==> src/rtl/fib_pkg.sv <==
// Shared types for the generalised-Fibonacci engine: FSM state encoding and mode codes.
package fib_pkg;

    typedef enum logic [1:0] {
        IDLE,
        CALC,
        EMIT
    } fib_state_t;

    localparam logic MODE_STREAM = 1'b0;
    localparam logic MODE_SINGLE = 1'b1;

endpackage

==> src/rtl/fib_step.sv <==
// One Fibonacci step: WIDTH-bit wrapped sum of two terms plus the carry out of the top bit.
// Purely combinational, zero latency, no flow control.
module fib_step #(
    parameter int WIDTH = 32
) (
    input  logic [WIDTH-1:0] a,
    input  logic [WIDTH-1:0] b,
    output logic [WIDTH-1:0] sum,
    output logic             carry
);

    logic [WIDTH:0] full_sum;

    assign full_sum = {1'b0, a} + {1'b0, b};
    assign sum      = full_sum[WIDTH-1:0];
    assign carry    = full_sum[WIDTH];

endmodule

==> src/rtl/fib_seq_gen.sv <==
// Generalised-Fibonacci engine: STREAM emits F0..Fn one beat/clock, SINGLE emits Fn after n+1 clocks.
// Beats hold stable while out_ready is low; start is ignored while busy, abort cancels without done.
module fib_seq_gen
    import fib_pkg::*;
#(
    parameter int WIDTH = 32,
    parameter int IDX_W = 8
) (
    input  logic             clk,
    input  logic             rst_n,
    input  logic             start,
    input  logic             abort,
    input  logic             mode,
    input  logic [IDX_W-1:0] n_idx,
    input  logic [WIDTH-1:0] seed0,
    input  logic [WIDTH-1:0] seed1,
    output logic             busy,
    output logic             done,
    output logic             out_valid,
    input  logic             out_ready,
    output logic [WIDTH-1:0] out_data,
    output logic [IDX_W-1:0] out_index,
    output logic             overflow
);

    fib_state_t       state, state_nxt;
    logic [WIDTH-1:0] a, b;
    logic [IDX_W-1:0] k;
    logic [IDX_W-1:0] n_q;
    logic             mode_q;

    logic             accept;
    logic             advance;
    logic             finish;

    logic [WIDTH-1:0] step_sum;
    logic             step_carry;
    logic [IDX_W:0]   j_next;
    logic             j_in_range;

    fib_step #(.WIDTH(WIDTH)) u_step (
        .a     (a),
        .b     (b),
        .sum   (step_sum),
        .carry (step_carry)
    );

    // Advancing from k produces F(k+2); only terms up to n may raise the flag.
    assign j_next     = {1'b0, k} + (IDX_W+1)'(2);
    assign j_in_range = (j_next <= {1'b0, n_q});

    always_comb begin
        state_nxt = state;
        accept    = 1'b0;
        advance   = 1'b0;
        finish    = 1'b0;
        case (state)
            IDLE: begin
                if (start && !abort) begin
                    accept    = 1'b1;
                    state_nxt = (mode == MODE_STREAM) ? EMIT : CALC;
                end
            end
            CALC: begin
                if (abort) begin
                    state_nxt = IDLE;
                end else if (k == n_q) begin
                    state_nxt = EMIT;
                end else begin
                    advance = 1'b1;
                end
            end
            EMIT: begin
                if (abort) begin
                    state_nxt = IDLE;
                end else if (out_ready) begin
                    if ((k == n_q) || (mode_q == MODE_SINGLE)) begin
                        finish    = 1'b1;
                        state_nxt = IDLE;
                    end else begin
                        advance = 1'b1;
                    end
                end
            end
            default: state_nxt = IDLE;
        endcase
    end

    always_ff @(posedge clk or negedge rst_n) begin
        if (!rst_n) begin
            state    <= IDLE;
            a        <= '0;
            b        <= '0;
            k        <= '0;
            n_q      <= '0;
            mode_q   <= MODE_STREAM;
            overflow <= 1'b0;
            done     <= 1'b0;
        end else begin
            state <= state_nxt;
            done  <= finish;
            if (accept) begin
                a        <= seed0;
                b        <= seed1;
                k        <= '0;
                n_q      <= n_idx;
                mode_q   <= mode;
                overflow <= 1'b0;
            end else if (advance) begin
                a <= b;
                b <= step_sum;
                k <= k + 1'b1;
                if (step_carry && j_in_range) begin
                    overflow <= 1'b1;
                end
            end
        end
    end

    assign busy      = (state != IDLE);
    assign out_valid = (state == EMIT);
    assign out_data  = a;
    assign out_index = k;

endmodule

==> config.mk <==
export PLATFORM = asap7
export DESIGN_NAME = fib_seq_gen
export DESIGN_NICKNAME = d
export VERILOG_FILES = /design/src/rtl/fib_pkg.sv /design/src/rtl/fib_step.sv /design/src/rtl/fib_seq_gen.sv
export SDC_FILE = /design/constraint.sdc
export NUM_CORES = 1
export LEC_CHECK = 0
export ABC_AREA = 1
export BUFFER_PORTS_ARGS = -buffer_cell BUFx2_ASAP7_75t_R
export CORE_UTILIZATION = 45
export CORNER = WC
export DETAILED_ROUTE_END_ITERATION = 7
export GPL_TIMING_DRIVEN = 0
export PLACE_DENSITY_LB_ADDON = 0.3
export REMOVE_ABC_BUFFERS = 1
export SLEW_MARGIN = 20
export SYNTH_ARGS = -nofsm -noshare
export SYNTH_HDL_FRONTEND = slang
export SYNTH_SLANG_ARGS = --single-unit
==> constraint.sdc <==
# times in ps, capacitances in fF
create_clock -name clk -period 610 [get_ports clk]
set_clock_uncertainty 5 [all_clocks]
set_input_delay 30.5 -clock clk [delete_from_list [all_inputs] [get_ports clk]]
set_output_delay 30.5 -clock clk [all_outputs]
set_load 0.5 [all_outputs]
==> metrics.txt, run 1 <==
Top Ports 122; Tot Pwr 1320 µW; Worst EP arrival 658 ps; clock root cell BUFx4; antenna viol nets, final 0; endpoint type of the worst setup path register; Port Buffers 121; DIE HEIGHT 17.6 µm; share of layout cells above drive strength 1 38.3%; routed vias/inst 6.38; Layout area overhead 29.1%; DRT Pass-1 Iters 3; Avg Inst Size Synth 0.127 µm²; Slew Limit Headroom 55.0%; CTS buffer count 9; buffer depth of the longest clock path 2; chip width 17.6 µm; Initial Utilization 45.6%; Hold Crit Depth 5; Hold Vio Cnt, Final 0; Seq/Total Area, Yosys 29.5%; final core utilization 58.9%; count leader, synth NOR2x1; clock sink total 85; M4 Routed Length 231 µm; Max IR drop VDD 3.30 mV; pwr dens 9360 mW/mm²; share of flip-flops with an asynchronous set or reset 100%; R2R depth 12; largest area contributor in the netlist DFFASRHQNx1; Required @ worst endpoint 679 ps; Max Cap Viol 0; global-route wire length before repair 3890 µm; Yosys reg bits 85; Worst setup startpoint n_q[2]; Tcrit/Tclk final 96.6%; core area 239 µm²; final WL 2420 µm; CP startpoint kind register; remaining global-route overflow 0; worst skew pair latency 100 ps; vias in the first global route 8,207; Max Clk Rate 1700 MHz; reg-to-reg critical path startpoint n_q[2]; min Tclk post-route 589 ps; Layout fillers 1,362; wire per inst 1.79 µm; most instantiated cells after synthesis NOR2x1, INVx1, NAND2x1; Yosys top cell area share 29.5%; hold path start seed1[14]; row count 57; status finished, final reports clean; Final Slew Violations 0; M2 WL 966 µm; H-tree lvl count 3; CTS tree built; M3 WL post-DR 1170 µm; dominant cells by area after synthesis DFFASRHQNx1, NOR2x1, AOI21x1, XOR2x2, NAND2x1; Hold/Removal Path Class in2reg; largest net degree at the start of global routing 38; Finish-stage setup viols 0; Post-Synthesis Cells 862; Clock transition at path regs 49 ps; Main synth FF type DFFASRHQNx1; worst slew pin tran 144 ps; Setup Crit Path Kind reg2reg; die footprint 309 µm²; Initial DRC Count 159; Lkg Pwr 1.43 µW; # DRC 0; Synthesis Warnings 1; hpwl dp 1910 µm; RD Place Congestion 0.573; GR Util All Layers 9.67%; Cell Area, Synth 109 µm²; # diodes 0; Netlist cell types 32; vias post-DR 8,645; Crit Path Max Fanout 17; Final #Nets 1,316
[state kept, by name, indices dropped and copies added, names as in the netlist]
name       cells
b             32
out_data      32
n_q            8
out_index      8
state          2
done           1
mode_q         1
overflow       1
[layout make-up]
type	count	area (µm²)	share of cell area (%)
multi-input cells	615	68.7	48.7
well taps	114	3.32	2.36
tie cells	85	3.72	2.64
inverters	130	5.85	4.15
repair buffers	311	24.9	17.7
clock buffers	9	0.919	0.651
flip-flops and latches	85	32.2	22.9
clock inverters	7	1.30	0.920
[stage by stage]
stage          setup slack, ps  std cells  setup TNS [ps]  hold slack, ps  cell area [µm²]
3_3_place_gp              -649       1150          -37636            61.7              122
2_1_floorplan             -421        915          -21825           -2.75              110
5_1_grt                -0.0384       1356         -0.0384          -0.226              141
4_1_cts                   2.22       1347               0           0.472              140
6_report                  20.9       1356               0            2.52              141
3_5_place_dp             -41.9       1169            -544            37.5              126
[per-layer routing]
| metal | vias to the layer above | GRT usage, % | share of wire, % |
|---|---|---|---|
| M4 | 58 | 2.34 | 9.5 |
| M2 | 4702 | 23.5 | 40 |
| M1 | 3471 | - | - |
| M7 | - | 0 | 0 |
| M5 | 0 | 1.71 | 2.0 |
| M3 | 414 | 19.6 | 48 |
| M6 | 0 | 0 | 0 |
[placed cells by master, fill, tap and decap left out, drive strengths merged, types with 13 or more instances in the layout]
cell type / count
NOR2: 129
MAJ: 18
AO221: 33
OAI21: 61
DFFASRHQN: 85
AND2: 37
XOR2: 48
AOI21: 73
TIEHI: 85
XNOR2: 26
AO21: 33
AOI221: 13
BUF: 320
NAND2: 88
AND3: 24
INV: 134
[repair_timing]
action                     CTS  global route
hold buffers               157             1
setup buffers                5             8
setup endpoints to repair   48            16
hold endpoints to repair   161             1
pin swaps                    0             3
resized for setup            1             6
[critical path, stage by stage, from the launching register on]
cell and delay [ps]:
DFFASRHQNx1 109, BUFx3 41, NAND2x2 19, NAND2x1 19, NOR2x1 18, AND3x2 50
AOI21x1 28, AOI21x1 45, BUFx6f 40, AND2x4 44, BUFx10 49, BUFx10 44
AO221x1 40
[kinds of logic (layout without fill, tap and decap cells)]
logic type | after synthesis | count (layout) | share of synthesized area [%]
AO/OA/AOI/OAI | 225 | 225 | 25.3
XOR/XNOR | 74 | 74 | 10.9
adder cells (fa/ha/maj) | 19 | 19 | 2.35
buffers and inverters | 161 | 457 | 7.65
flip-flops | 85 | 85 | 29.5
other | 1 | 85 | 0.0400
AND/OR/NAND/NOR | 297 | 297 | 24.3
[power by group]
part           switching (µW)  leakage, µW  internal [µW]  total, µW
Sequential               84.2        0.197            207        291
Clock                    53.3       0.0258           26.6       79.9
Combinational             500         1.21            448        948
[path summary, 6_finish.rpt]
path                       slack [ps]            to
min reg2reg                        86      overflow
min                                 3         b[14]
max in group asynchronous         430         b[16]
max                                21  out_data[14]
max reg2reg                        21  out_data[14]
min in group asynchronous          13        mode_q
Power figures use the tool's default switching activity.
==> inputs of run 2 (changes only) <==
==> constraint.sdc (replaced) <==
# times in ps, capacitances in fF
create_clock -name clk -period 610 [get_ports clk]
set_clock_uncertainty 5 [all_clocks]
set_input_delay 152.5 -clock clk [delete_from_list [all_inputs] [get_ports clk]]
set_output_delay 152.5 -clock clk [all_outputs]
set_load 0.5 [all_outputs]
==> metrics.txt, run 2 (synthesis gave the netlist of run 1 again) <==
Clock transition at path regs 51 ps; row count 57; FF/Latch Area 32.2 µm²; Initial Utilization 45.6%; chip width 17.6 µm; worst skew pair latency 101 ps; reg-to-reg critical path startpoint n_q[2]; largest net degree at the start of global routing 38; clock root cell BUFx4; status finished, final reports clean; Max Cap Viol 0; M2 Usage GRT 22.9%; hpwl dp 1910 µm; Lkg Pwr 1.28 µW; share of layout cells above drive strength 1 29.3%; area post-placement 126 µm²; Required @ worst endpoint 676 ps; Crit-path slowest cell DFFASRHQNx1; DRT Pass-1 Iters 4; final WL 2320 µm; Setup Crit Path Kind reg2reg; clock sink total 85; Slew Limit Headroom 60.4%; H-tree lvl count 3; Initial DRC Count 182; final core utilization 54.1%; M4 Routed Length 231 µm; reg2reg end b[22]; Worst EP arrival 657 ps; CTS buffer count 9; RD Place Congestion 0.573; Layout area overhead 18.6%; antenna viol nets, final 0; CTS tree built; DIE HEIGHT 17.6 µm; M3 WL post-DR 1090 µm; min Tclk post-route 591 ps; Hold/Removal Path Class in2async; Top Ports 122; Reg2Reg Setup Slack 19 ps; Finish-stage setup viols 0; remaining global-route overflow 0; Port Buffers 121; M2 WL 940 µm; worst slew pin tran 127 ps; R2R depth 13; Max IR drop VDD 3.27 mV; Final #Nets 1,158; Max Clk Rate 1690 MHz; Top Usage Layer GRT M2; Hold Vio Cnt, Final 0; die footprint 309 µm²; Tcrit/Tclk final 97.0%; CP startpoint kind register; ordered list of cells on the worst path BUFx3 -> NAND2x2 -> NAND2x1 -> NOR2x1 -> AND3x2 -> AOI21x1 -> AOI21x1 -> BUFx6f -> BUFx6f -> INVx5 -> BUFx12f -> OR3x1 -> OAI21x1; pwr dens 10,100 mW/mm²; M3 Use GR 18.0%; # DRC 0; most frequent cells in the layout BUFx2, NOR2x1, INVx1; critical path's largest stage delay 109 ps; Final Slew Violations 0; GR Util All Layers 9.26%; core area 239 µm²; wire per inst 1.94 µm; Layout fillers 1,376; Crit Path Max Fanout 15; endpoint type of the worst setup path register; vias in the first global route 7,545; Design Area, Final 129 µm²; combined area of the multi-input logic cells 68.7 µm²; M4 Usage GRT 2.41%; # diodes 0; global-route wire length before repair 3690 µm; buffer depth of the longest clock path 2; vias post-DR 8,064; commonest non-fill, non-tap cell in the layout BUFx2; routed vias/inst 6.73; hold_buf cts 0
run 2: cell count changes in the layout (fill, tap and decap cells not counted):
cell	delta
BUFx2	-158
run 2: critical path: cells and delay by family (launching register included):
kind,cells,cell delay [ps]
buf+inv,5,183
flops,1,109
compound gates,3,88
simple gates,5,160
run 2: timing repair:
| item | CTS | global route |
|---|---|---|
| pin swaps | 0 | 3 |
| hold endpoints to repair | 0 | 0 |
| setup buffers | 5 | 8 |
| endpoints found under the setup margin | 48 | 16 |
| resized for setup | 1 | 6 |
run 2: power breakdown:
part / internal [µW] / switching, µW / total [µW]
clock: 26.6 / 53.0 / 79.6
sequential: 207 / 83.8 / 291
combinational: 435 / 495 / 931
run 2: metrics by stage:
stage | TNS, ps | instances | power (µW) | setup slack, ps | hold slack, ps
2_1_floorplan | -24593 | 915 | 1080 | -421 | 76.4
3_3_place_gp | -42367 | 1150 | 1210 | -664 | 83.4
3_5_place_dp | -2578 | 1169 | 1220 | -87.6 | 87.4
4_1_cts | 0 | 1190 | 1300 | 2.22 | 40.4
5_1_grt | -0.311 | 1198 | 1360 | -0.311 | 35.1
6_report | 0 | 1198 | 1300 | 18.5 | 41.0
run 2: how the worst max path moves through the flow:
stage                  from            to  slack (ps)  cells past startpoint
3_3_place_gp          abort         b[19]        -664                      9
2_1_floorplan  out_index[2]         b[30]        -421                      9
5_1_grt        out_index[2]  out_data[12]        -0.3                     11
3_5_place_dp          abort         b[18]         -88                     11
6_report             n_q[2]         b[22]          19                     13
4_1_cts        out_index[2]         b[30]           2                     12
run 2: cell type report:
cell class / count / area share [%]
tap: 114 / 2.57
tie: 85 / 2.87
clock buffer: 9 / 0.709
clock inverter: 7 / 1.00
inverter: 130 / 4.52
timing repair buffer: 153 / 10.4
sequential: 85 / 24.9
multi-input combinational: 615 / 53.1
run 2: per-layer routing:
metal	vias up	share of wire (%)
M1	3155	-
M2	4436	40
M3	416	47
M4	57	9.9
M5	0	2.8
M6	0	0
M7	-	0
==> inputs of run 3 (changes only) <==
- REMOVE_ABC_BUFFERS: 1 -> not set
- SETUP_SLACK_MARGIN: not set -> 5.0
==> metrics.txt, run 3 (synthesis gave the netlist of run 1 again) <==
reg-to-reg critical path startpoint n_q[2]; critical path's largest stage delay 108 ps; global-route wire length before repair 3880 µm; Max Clk Rate 1730 MHz; Finished Layout Cells 1,206; most frequent cell on the critical path NAND2x1; Layout area overhead 17.1%; ordered list of cells on the worst path INVx1 -> NAND2x1 -> NAND2x1 -> NOR2x1 -> AND3x1 -> AOI21x1 -> AOI21x1 -> AND2x2 -> BUFx4f -> BUFx6f -> NAND2x1 -> OAI21x1; Hold Vio Cnt, Final 0; Crit-path slowest cell DFFASRHQNx1; row count 57; critical path's top delay family simple AND/OR/NAND/NOR gates; Final #Nets 1,167; GR Util All Layers 9.99%; final core utilization 53.4%; Net Sw Frac 48.5%; placed insts 1,183; commonest non-fill, non-tap cell in the layout BUFx2; # DRC 0; Final Slew Violations 0; Finish-stage setup viols 0; RD Place Congestion 0.581; clock sink total 85; buffer depth of the longest clock path 2; Crit Path Max Fanout 10; Lkg Pwr 1.24 µW; Clk pwr share 6.0%; Required @ worst endpoint 672 ps; routed vias/inst 6.84; Reg2Reg Setup Slack 32 ps; most frequent cells in the layout BUFx2, NOR2x1, INVx1; hpwl dp 2010 µm; # diodes 0; Top Ports 122; Max IR drop VDD 2.90 mV; CTS tree built; min Tclk post-route 578 ps; hold slack final 49.3 ps; pwr dens 10,200 mW/mm²; status finished, final reports clean; remaining global-route overflow 0; vias post-DR 8,245; die footprint 309 µm²; Gate power share 72.5%; DRT Pass-1 Iters 4; Initial DRC Count 184; vias in the first global route 7,676; core area 239 µm²; largest net degree at the start of global routing 33; post-route setup slack 31.9 ps; worst slew pin tran 131 ps; Tcrit/Tclk final 94.8%; Clock transition at path regs 43 ps; CTS buffer count 9; DIE HEIGHT 17.6 µm; antenna viol nets, final 0; Max Cap Viol 0; Worst EP arrival 640 ps; Setup TNS 0 ps; final WL 2510 µm; chip width 17.6 µm; Slew Limit Headroom 59.0%; worst skew pair latency 97 ps; Net Switching 633 µW; Buf/Inv on CP 3; pre-CTS setup slack 19.3 ps; reg2reg end b[20]; endpoint type of the worst setup path register; wire per inst 2.08 µm; Resized Gates After CTS 0; CP startpoint kind register; Flop pwr share 21.5%; Port Buffers 121; share of layout cells above drive strength 1 29.4%; Hold/Removal Path Class in2async; clock root cell BUFx4; Setup Crit Path Kind reg2reg; H-tree lvl count 3; R2R depth 12; cell-internal power 669 µW; Initial Utilization 45.6%; unrepaired setup endpoints after global routing no
run 3: cell types whose count changed in the layout (fill, tap and decap cells not counted), sizes merged:
cell     change
BUF         +11
CKINVDC      -3
run 3: worst max path at each step:
stage	from	end	slack [ps]	cells past startpoint
6_report	n_q[2]	b[20]	32	12
4_1_cts	out_index[2]	b[20]	11	11
3_3_place_gp	abort	b[29]	26	11
5_1_grt	n_q[2]	b[20]	7	12
2_1_floorplan	b[0]	b[18]	79	10
3_5_place_dp	out_index[2]	b[20]	19	11
run 3: worst register-to-register path: stages (launching register included):
cell and delay [ps]:
DFFASRHQNx1 108, INVx1 38, NAND2x1 31, NAND2x1 26, NOR2x1 18, AND3x1 51, AOI21x1 32, AOI21x1 56
AND2x2 59, BUFx4f 42, BUFx6f 42, NAND2x1 27, OAI21x1 13
run 3: layout make-up:
cell class	count	area [µm²]
buffer	31	2.61
clock buffer	11	1.20
clock inverter	4	0.394
fill	1382	111
inverter	130	5.74
multi-input combinational	615	68.6
sequential	85	32.2
tap	114	3.32
tie	85	3.72
timing repair buffer	131	10.1
run 3: layer usage:
| layer | wire length [µm] | global-route usage [%] | up-vias |
|---|---|---|---|
| M7 | 0 | 0 | - |
| M5 | 74 | 2.39 | 0 |
| M3 | 1230 | 20.3 | 428 |
| M2 | 974 | 23.9 | 4572 |
| M1 | - | - | 3172 |
| M6 | 0 | 0 | 0 |
| M4 | 228 | 2.07 | 73 |
run 3: what timing repair did:
| item | CTS | global route |
|---|---|---|
| endpoints found under the hold margin | 0 | 0 |
| setup endpoints to repair | 0 | 12 |
| setup buffers | 0 | 8 |
| hold buffers | 0 | 0 |
run 3: power by group through the flow:
stage | clock network (µW) | registers (µW) | logic, µW
2_1_floorplan | 0 | 274 | 810
3_3_place_gp | 0 | 284 | 933
3_5_place_dp | 0 | 284 | 938
4_1_cts | 79.3 | 281 | 942
5_1_grt | 83.6 | 285 | 992
6_report | 78.6 | 280 | 945
run 3: per-stage QoR:
stage	total power [µW]	area [µm²]
floorplan	1080	113
global placement	1220	125
detailed placement	1220	126
CTS	1300	127
global route	1360	128
finish	1300	128
